==> config.mk <==
export PLATFORM = ihp-sg13g2
export DESIGN_NAME = input_debounce
export DESIGN_NICKNAME = d
export VERILOG_FILES = /design/src/rtl/debounce_pkg.sv /design/src/rtl/sync_chain.sv /design/src/rtl/input_debounce.sv
export SDC_FILE = /design/constraint.sdc
export NUM_CORES = 1
export LEC_CHECK = 0
export BUFFER_PORTS_ARGS = -buffer_cell sg13g2_buf_2
export CAP_MARGIN = 20
export CORE_AREA = 20 20 83 86
export DETAILED_ROUTE_END_ITERATION = 8
export DIE_AREA = 0 0 103 106
export GPL_ROUTABILITY_DRIVEN = 0
export SETUP_SLACK_MARGIN = 0.15
export SLEW_MARGIN = 5
export SYNTH_ARGS = -nofsm -noshare
export SYNTH_HDL_FRONTEND = slang
export SYNTH_SLANG_ARGS = --single-unit
==> constraint.sdc <==
create_clock -name clk -period 1.2 [get_ports clk]
set_input_delay 0.06 -clock clk [delete_from_list [all_inputs] [get_ports clk]]
set_output_delay 0.06 -clock clk [all_outputs]
set_load 0.05 [all_outputs]
==> src/rtl/debounce_pkg.sv <==
`default_nettype none
// +-----------------------------------------------------------------------+
// | debounce_pkg: shared types and helpers for input_debounce             |
// | Rev 1.0                                                               |
// +-----------------------------------------------------------------------+
package debounce_pkg;

    typedef enum logic [1:0] {
        ST_LO  = 2'd0,
        CHK_HI = 2'd1,
        ST_HI  = 2'd2,
        CHK_LO = 2'd3
    } db_state_t;

    // Counter width for a given stability threshold, never narrower than 1 bit.
    function automatic int db_cnt_width(input int n);
        return (n <= 2) ? 1 : $clog2(n);
    endfunction

endpackage
`default_nettype wire

==> src/rtl/sync_chain.sv <==
`default_nettype none
// +-----------------------------------------------------------------------+
// | sync_chain: SYNC_STAGES-deep flop synchroniser, async active-low reset |
// | Rev 1.0                                                               |
// +-----------------------------------------------------------------------+
module sync_chain #(
    parameter int SYNC_STAGES = 2
) (
    input  logic clk,
    input  logic rst_n,
    input  logic i_d,
    output logic o_q
);

    logic [SYNC_STAGES-1:0] r_sync;

    always_ff @(posedge clk or negedge rst_n) begin
        if (!rst_n) begin
            r_sync <= '0;
        end else begin
            r_sync <= {r_sync[SYNC_STAGES-2:0], i_d};
        end
    end

    assign o_q = r_sync[SYNC_STAGES-1];

endmodule
`default_nettype wire

==> src/rtl/input_debounce.sv <==
`default_nettype none
// +-----------------------------------------------------------------------+
// | input_debounce: synchronise + filter a raw input; edge pulses when    |
// | DEBOUNCE_EDGE_EN is defined, otherwise rise/fall are tied low.         |
// | Rev 1.0                                                               |
// +-----------------------------------------------------------------------+
module input_debounce
    import debounce_pkg::*;
#(
    parameter int SYNC_STAGES   = 2,
    parameter int STABLE_CYCLES = 4
) (
    input  logic clk,
    input  logic rst_n,
    input  logic din,
    output logic dout,
    output logic rise,
    output logic fall
);

    localparam int              CNT_W      = db_cnt_width(STABLE_CYCLES);
    localparam logic [CNT_W-1:0] c_cnt_last = CNT_W'(STABLE_CYCLES - 1);
    localparam logic [CNT_W-1:0] c_cnt_one  = CNT_W'(1);

    logic             w_s;
    db_state_t        r_state;
    db_state_t        w_state_nxt;
    logic [CNT_W-1:0] r_cnt;
    logic [CNT_W-1:0] w_cnt_nxt;
    logic             r_dout;
    logic             w_dout_nxt;

    sync_chain #(
        .SYNC_STAGES(SYNC_STAGES)
    ) u_sync (
        .clk   (clk),
        .rst_n (rst_n),
        .i_d   (din),
        .o_q   (w_s)
    );

    always_ff @(posedge clk or negedge rst_n) begin
        if (!rst_n) begin
            r_state <= ST_LO;
            r_cnt   <= '0;
            r_dout  <= 1'b0;
        end else begin
            r_state <= w_state_nxt;
            r_cnt   <= w_cnt_nxt;
            r_dout  <= w_dout_nxt;
        end
    end

    // An opposing sample always wins over reaching the threshold.
    always_comb begin
        w_state_nxt = r_state;
        w_cnt_nxt   = r_cnt;
        w_dout_nxt  = r_dout;
        case (r_state)
            ST_LO: begin
                w_cnt_nxt = '0;
                if (w_s) begin
                    w_state_nxt = CHK_HI;
                    w_cnt_nxt   = c_cnt_one;
                end
            end
            CHK_HI: begin
                if (!w_s) begin
                    w_state_nxt = ST_LO;
                    w_cnt_nxt   = '0;
                end else if (r_cnt == c_cnt_last) begin
                    w_state_nxt = ST_HI;
                    w_cnt_nxt   = '0;
                    w_dout_nxt  = 1'b1;
                end else begin
                    w_cnt_nxt = r_cnt + c_cnt_one;
                end
            end
            ST_HI: begin
                w_cnt_nxt = '0;
                if (!w_s) begin
                    w_state_nxt = CHK_LO;
                    w_cnt_nxt   = c_cnt_one;
                end
            end
            CHK_LO: begin
                if (w_s) begin
                    w_state_nxt = ST_HI;
                    w_cnt_nxt   = '0;
                end else if (r_cnt == c_cnt_last) begin
                    w_state_nxt = ST_LO;
                    w_cnt_nxt   = '0;
                    w_dout_nxt  = 1'b0;
                end else begin
                    w_cnt_nxt = r_cnt + c_cnt_one;
                end
            end
            default: begin
                w_state_nxt = ST_LO;
                w_cnt_nxt   = '0;
                w_dout_nxt  = 1'b0;
            end
        endcase
    end

    assign dout = r_dout;

`ifdef DEBOUNCE_EDGE_EN
    logic r_rise;
    logic r_fall;

    // dout only moves on an acceptance, so its change is the edge event.
    always_ff @(posedge clk or negedge rst_n) begin
        if (!rst_n) begin
            r_rise <= 1'b0;
            r_fall <= 1'b0;
        end else begin
            r_rise <= w_dout_nxt & ~r_dout;
            r_fall <= ~w_dout_nxt & r_dout;
        end
    end

    assign rise = r_rise;
    assign fall = r_fall;
`else
    assign rise = 1'b0;
    assign fall = 1'b0;
`endif

endmodule
`default_nettype wire

### Yosys cells after proc, flatten, opt, wreduce, memory -nomap -nowiden

Index checks and enable logic that the tools add are counted.

* flip-flop bits (word level): 7
* input bits: 3
* output and inout port bits: 3
* logic and storage cells: 39

* $add $sub $neg: 1
* equality and inequality tests: 12
* mux-type cells: 18
* reductions and logical operators: 4

Operators with widths (number)
* two-way mux 2 bit: 9
* case mux 2 bit (4 select lines): 2
* != test 2 bit, second input constant: 4
* == test 2 bit, second input constant: 3
* two-way mux 1 bit: 6
* AND reduction 5 bit: 1
* != test 2 x 1 -> 1 bit, second input constant: 2
* AND reduction 4 bit: 1
* != test 3 x 2 -> 1 bit, second input constant: 1
* != test 3 bit, second input constant: 1
* adder 2 x 1 -> 2 bit, second input constant: 1
* == test 2 x 1 -> 1 bit, second input constant: 1
* logical NOT 2 bit: 1
* case mux 1 bit (2 select lines): 1
* nonzero test 2 bit: 1

### Logic depth before layout (Yosys ltp)

Gate-level depths: netlist of the first run.

* depth after elaboration: 4
* gate-level depth with buffers: 3
* mapped depth without buffers: 3

### By module

A second synthesis of the first run with hierarchy kept.

* cells, all modules: 23
* area total of the unflattened synthesis: 488.1 µm²

By module, submodules not included
* input_debounce: times used 1, cells each 21, area each 390.1 µm², seq. area each 244.9 µm²
* sync_chain: times used 1, cells each 2, area each 98.0 µm², seq. area each 98.0 µm²

### Worst setup path after synthesis of the first run

OpenSTA, ideal clock, no wires.

* kind: register to register
* start point: register r_cnt[0]
* end point: register r_dout (netlist: dout)
* library setup time: 0.128 ns
* arrival time: 0.488 ns
* data required time: 1.072 ns
* path slack: 0.585 ns
* cell stages (with the launch flop): 4
* path buffers: 0
* clock period less this slack: 0.615 ns
* path through: dfrbpq_1 -> nand4_1 -> nor2b_1 -> o21ai_1

* word-level cells in the longest chain between the ends: 3
* elaborated cells on any way between the ends: 4
* those cells by class: eq/ne: 3; reduce/logical: 1

Ends and longest elaborated chain
* from (decl): RTL line input_debounce.sv:28 `logic [CNT_W-1:0] r_cnt;`
* from (signal assigned): RTL line input_debounce.sv:49 `r_cnt <= w_cnt_nxt;`
* == test 2 bit (*): RTL line input_debounce.sv:71, input_debounce.sv:90
* != test 2 bit (no line)
* AND reduction 5 bit (no line) (*)
* to (signal assigned): RTL line input_debounce.sv:50 `r_dout <= w_dout_nxt;`
* to (decl): RTL line input_debounce.sv:30 `logic r_dout;`

Mark *: on every way between the ends. The rest lies on a longest branch, timed or not.
A chain may end at the register's enable or synchronous reset.

### Worst setup path after layout of the first run

Ends and elaborated chain as after synthesis.

==> results of run 1 <==
[per-stage QoR]
step / cells / hold slack, ns / total power, mW / setup WS [ns] / util [%]
CTS: 30 / 0.146 / 0.616 / 0.516 / 14.8
finish: 30 / 0.147 / 0.612 / 0.525 / 14.8
detailed placement: 25 / 0.152 / 0.509 / 0.535 / 13.5
global route: 30 / 0.145 / 0.637 / 0.457 / 14.8
global placement: 25 / 0.151 / 0.505 / 0.570 / 13.5
floorplan: 24 / 0.0922 / 0.489 / 0.585 / -
[layout by cell type (no fill, tap or decap), types with 2 or more instances in the layout]
| master | synthesis | final |
|---|---|---|
| buf_2 | 0 | 6 |
| dfrbpq_1 | 7 | 7 |
| inv_1 | 1 | 2 |
| nand2_1 | 2 | 2 |
| nor2b_1 | 2 | 2 |
| o21ai_1 | 2 | 2 |
| tielo | 1 | 2 |
| xnor2_1 | 2 | 2 |
[sequential cells by signal (all words and copies together) (netlist names)]
signal,flops
r_cnt,2
r_state,2
u_sync.r_sync,2
dout,1
[final timing paths]
| kind | start | end | slack (ns) | depth (start not counted) |
|---|---|---|---|---|
| min reg2reg | u_sync.r_sync[0] | u_sync.r_sync[1] | 0.20 | 0 |
| max in group asynchronous | rst_n | r_cnt[0] | 1.03 | 1 |
| min in group clk | u_sync.r_sync[0] | u_sync.r_sync[1] | 0.20 | 0 |
| max | r_cnt[0] | dout | 0.52 | 3 |
| max reg2reg | r_cnt[0] | dout | 0.52 | 3 |
| min | rst_n | u_sync.r_sync[0] | 0.15 | 1 |
[power groups by stage]
stage / registers (mW) / clock network [mW] / logic (mW)
3_3_place_gp: 0.436 / 0 / 0.0688
3_5_place_dp: 0.440 / 0 / 0.0681
4_1_cts: 0.436 / 0.108 / 0.0722
2_1_floorplan: 0.433 / 0 / 0.0559
6_report: 0.436 / 0.103 / 0.0725
5_1_grt: 0.440 / 0.116 / 0.0809
[cell families (layout without fill, tap and decap cells)]
family          Yosys count  in the layout  share of synthesized area [%]
other cells               1              2                           1.49
flops                     7              7                           70.3
xor+xnor                  2              2                           5.95
simple gates              7              7                           12.6
buf+inv                   3              9                           4.09
compound gates            3              3                           5.58
[what timing repair did]
action / 4_1_cts / 5_1_grt
hold buffers: 1 / 0
setup buffers: 0 / 0
resized for setup: 0 / 0
hold endpoints to repair: 1 / 0
[cell type report]
class                   instances  area, sq um  area share (%)
clock buffers                   3         27.2            4.89
clock inverters                 1         5.44           0.977
inverters                       1         5.44           0.977
multi-input cells              12          118            21.2
flip-flops and latches          7          343            61.6
tie cells                       2         14.5            2.61
repair buffers                  4         43.5            7.82
[per-layer routing]
metal,track usage (%),share of wire (%)
Metal4,0,1.1
Metal5,0,0
Metal2,2.07,52
Metal3,1.81,47
[worst max-delay path, stage by stage, from the launching register on]
cell,delay (ns)
dfrbpq_1,0.22
nand4_1,0.15
nor2b_1,0.11
o21ai_1,0.07
==> out/results.tsv, run 1 <==
metric	value	unit
CTS tree	done	
vias per inst	5.37	
Pre-antenna DRT Iters	4	
final hold violations	0	
routed vias	161	
Metal4 wire length	7	microns
crit path launch type	flop	
port buffer count	3	
CTS Root Cell	buf_2	
Final period util	56.3	%
predominant post-synthesis flop cell	dfrbpq_1	
worst skew pair latency	0.15	ns
placed cell area	508	sq um
run status	completed	
Synth area leaders	dfrbpq_1, xnor2_1, nor2b_1	
worst min path class	in -> async	
largest net degree at the start of global routing	8	
FP Rows	16	
die width	103	microns
Yosys top cell area share	70.3	%
fmax	1.48	GHz
H-tree depth	1	
setup violators final	0	
Layout Nets	34	
Seq/Total Area, Yosys	70.3	%
Sw Ratio	20.7	%
Yosys reg bits	7	
Slew headroom	95.1	%
first-pass GRT wire length	1.01	mm
vias in the first global route	168	
setup TNS	0	ns
Max-Cap Viols	0	
Worst Tran Pin Value	0.122	ns
Setup CP Type	reg -> reg	
Net Sw Power	0.126	mW
share of cells above drive strength 1	20.0	%
Worst-path clk slew	0.04	ns
# clock sinks	7	
Worst VDD drop	4.66	mV
Routed Metal2 length	336	microns
Worst EP arrival	0.70	ns
Fillers	275	
final wirelength	644	microns
tap cells	0	
die height	106	microns
Metal3 wire len	301	microns
core area	0.00377	sq mm
wire per inst	21.5	microns
Mean Syn Cell Area	21.2	sq um
critical path required time	1.22	ns
Worst Skew	0.000118	ns
initial drt markers	3	
Antenna diodes	0	
crit path max fanout	4	
Tmin final	0.675	ns
antenna violations before repair	0	
synth warn	1	
most common cell in the synthesized netlist	dfrbpq_1	
Comb pwr share	11.9	%
Initial Util	12.9	%
post-synth cell types	12	
GR Util All Layers	0.963	%
CP Capture Type	flop	
fin area	557	sq um
Residual DRC	0	
Slew Limit Fails	0	
area leader, netlist	dfrbpq_1	
Ports	6	
Die Footprint	0.0109	sq mm
post-route ant nets	0	
share of power burned in registers	71.3	%
Mapped Area	488	sq um
RSZ-0062 raised after global routing	no	
CTS Buffer Depth	2	
Lkg Pwr	203	nW
P&R area growth vs syn	14.1	%
GRT Residual Overflow	0	
max-fanout violation count	0	
Clk pwr share	16.9	%
pwr dens	1100	mW/mm^2
CTS buffer count	3	
P_int	0.485	mW
post-synthesis cell count	23	
Power figures use the tool's default switching activity.
==> run 2, diff against run 1 <==
==> constraint.sdc (replaced) <==
create_clock -name clk -period 0.8 [get_ports clk]
set_input_delay 0.04 -clock clk [delete_from_list [all_inputs] [get_ports clk]]
set_output_delay 0.04 -clock clk [all_outputs]
set_load 0.05 [all_outputs]
==> out/results.tsv, run 2 (synthesis gave the netlist of run 1 again) <==
metric	value	unit
run status	completed	
Pre-antenna DRT Iters	4	
CP Capture Type	flop	
CTS Buffer Depth	2	
RSZ-0062 raised after global routing	yes	
Tmin final	0.625	ns
Final period util	78.2	%
CTS buffer count	3	
Max-Cap Viols	0	
port buffer count	3	
Slowest cell on crit path	dfrbpq_2	
largest net degree at the start of global routing	8	
P_int	0.742	mW
GRT Residual Overflow	0	
share of power burned in registers	71.8	%
pwr dens	1630	mW/mm^2
worst min path class	in -> async	
Metal4 Use GR	0	%
setup TNS	0	ns
Worst Skew	0.000859	ns
post-route ant nets	0	
critical path required time	0.83	ns
Layout Nets	35	
CP Launch Point	r_cnt[0]	
die width	103	microns
grt peak-use layer	Metal2	
Worst VDD drop	5.20	mV
worst skew pair latency	0.15	ns
Ports	6	
first-pass GRT wire length	964	microns
most frequent cells in the layout	buf_2, dfrbpq_1, dfrbpq_2	
final wirelength	645	microns
CP Capture Point	dout	
Fillers	276	
GR Util All Layers	1.03	%
Metal3 GRT Util	1.81	%
CP peak stage delay	0.21	ns
CTS Root Cell	buf_2	
CP bufs+invs	0	
fmax	1.60	GHz
Worst Tran Pin Value	0.134	ns
Clk pwr share	16.5	%
final hold violations	0	
worst reg-to-reg path cell count	3	
wire per inst	20.8	microns
Worst EP arrival	0.65	ns
max-fanout violation count	0	
hpwl dp	463	microns
share of cells above drive strength 1	29.0	%
reg-to-reg startpoint	r_cnt[0]	
total power	0.931	mW
area of the multi-input gates	118	sq um
crit path max fanout	4	
Slew Limit Fails	0	
# clock sinks	7	
Setup CP Type	reg -> reg	
critical-path cell list	nand4_1 -> nor2b_1 -> o21ai_1	
Residual DRC	0	
die height	106	microns
initial drt markers	2	
tap cells	0	
kind of cell adding the most delay to the critical path	simple AND/OR/NAND/NOR gates	
register area	348	sq um
Initial Util	12.9	%
Die Footprint	0.0109	sq mm
Antenna diodes	0	
Lkg Pwr	202	nW
vias in the first global route	168	
Crit path depth	3	
Metal2 usage	2.39	%
FP Rows	16	
core area	0.00377	sq mm
biggest regs	r_cnt x2, r_state x2, u_sync.r_sync x2	
setup slack, reg-to-reg	0.17	ns
P&R area growth vs syn	16.7	%
crit path launch type	flop	
commonest non-fill, non-tap cell in the layout	buf_2	
CTS tree	done	
Sw Ratio	20.2	%
Reg-to-Reg End	dout	
routed vias	161	
Comb pwr share	11.7	%
vias per inst	5.19	
antenna violations before repair	0	
Slew headroom	94.7	%
Worst-path clk slew	0.04	ns
Net Sw Power	0.188	mW
setup violators final	0	
H-tree depth	1	
-- run 2: cell types whose count changed in the layout (fill, tap and decap cells not counted), sizes merged --
cell  change
buf       +1
-- run 2: worst reg2reg max path, stage delays in order (launching register included) --
cell and delay (ns):
dfrbpq_2 0.21, nand4_1 0.13, nor2b_1 0.10, o21ai_1 0.07
-- run 2: worst min path at each step --
stage,from,to,slack [ns],cells past startpoint
floorplan,din,u_sync.r_sync[0],0.07,0
global route,rst_n,r_cnt[0],0.12,1
finish,rst_n,r_cnt[0],0.12,1
global placement,din,u_sync.r_sync[0],0.13,1
CTS,rst_n,r_cnt[0],0.12,1
detailed placement,din,u_sync.r_sync[0],0.13,1
-- run 2: layout make-up --
| class | count | share of cell area [%] |
|---|---|---|
| clock inverter | 1 | 0.955 |
| inverter | 1 | 0.955 |
| multi-input combinational | 12 | 20.7 |
| tie | 2 | 2.55 |
| timing repair buffer | 5 | 8.92 |
| clock buffer | 3 | 4.78 |
| sequential | 7 | 61.1 |
-- run 2: repair_timing --
action / in CTS / in global routing
setup buffers: 1 / 0
setup endpoints to repair: 1 / 1
endpoints found under the hold margin: 1 / 0
pin swaps: 1 / 2
resized for setup: 0 / 3
hold buffers: 1 / 0
gates cloned: 0 / 0
-- run 2: through the flow --
step	utilization (%)	hold WS (ns)	instances	setup WS, ns	area, sq um
after floorplan	-	0.0722	24	0.185	495
after global placement	13.5	0.133	25	0.175	508
after detailed placement	13.5	0.132	25	0.156	508
after CTS	15.0	0.122	31	0.166	564
after global routing	15.1	0.120	31	0.131	570
final	15.1	0.123	31	0.175	570
-- run 2: layer usage --
layer | routed length [microns] | part of all wire (%)
Metal2 | 338 | 52
Metal3 | 294 | 46
Metal4 | 12 | 1.9
Metal5 | 0 | 0
-- run 2: power by group through the flow --
stage          Sequential, mW  Clock [mW]  Combinational [mW]
2_1_floorplan           0.650           0              0.0839
3_3_place_gp            0.658           0               0.104
3_5_place_dp            0.661           0               0.104
4_1_cts                 0.655       0.160               0.110
5_1_grt                 0.675       0.172               0.125
6_report                0.668       0.154               0.109
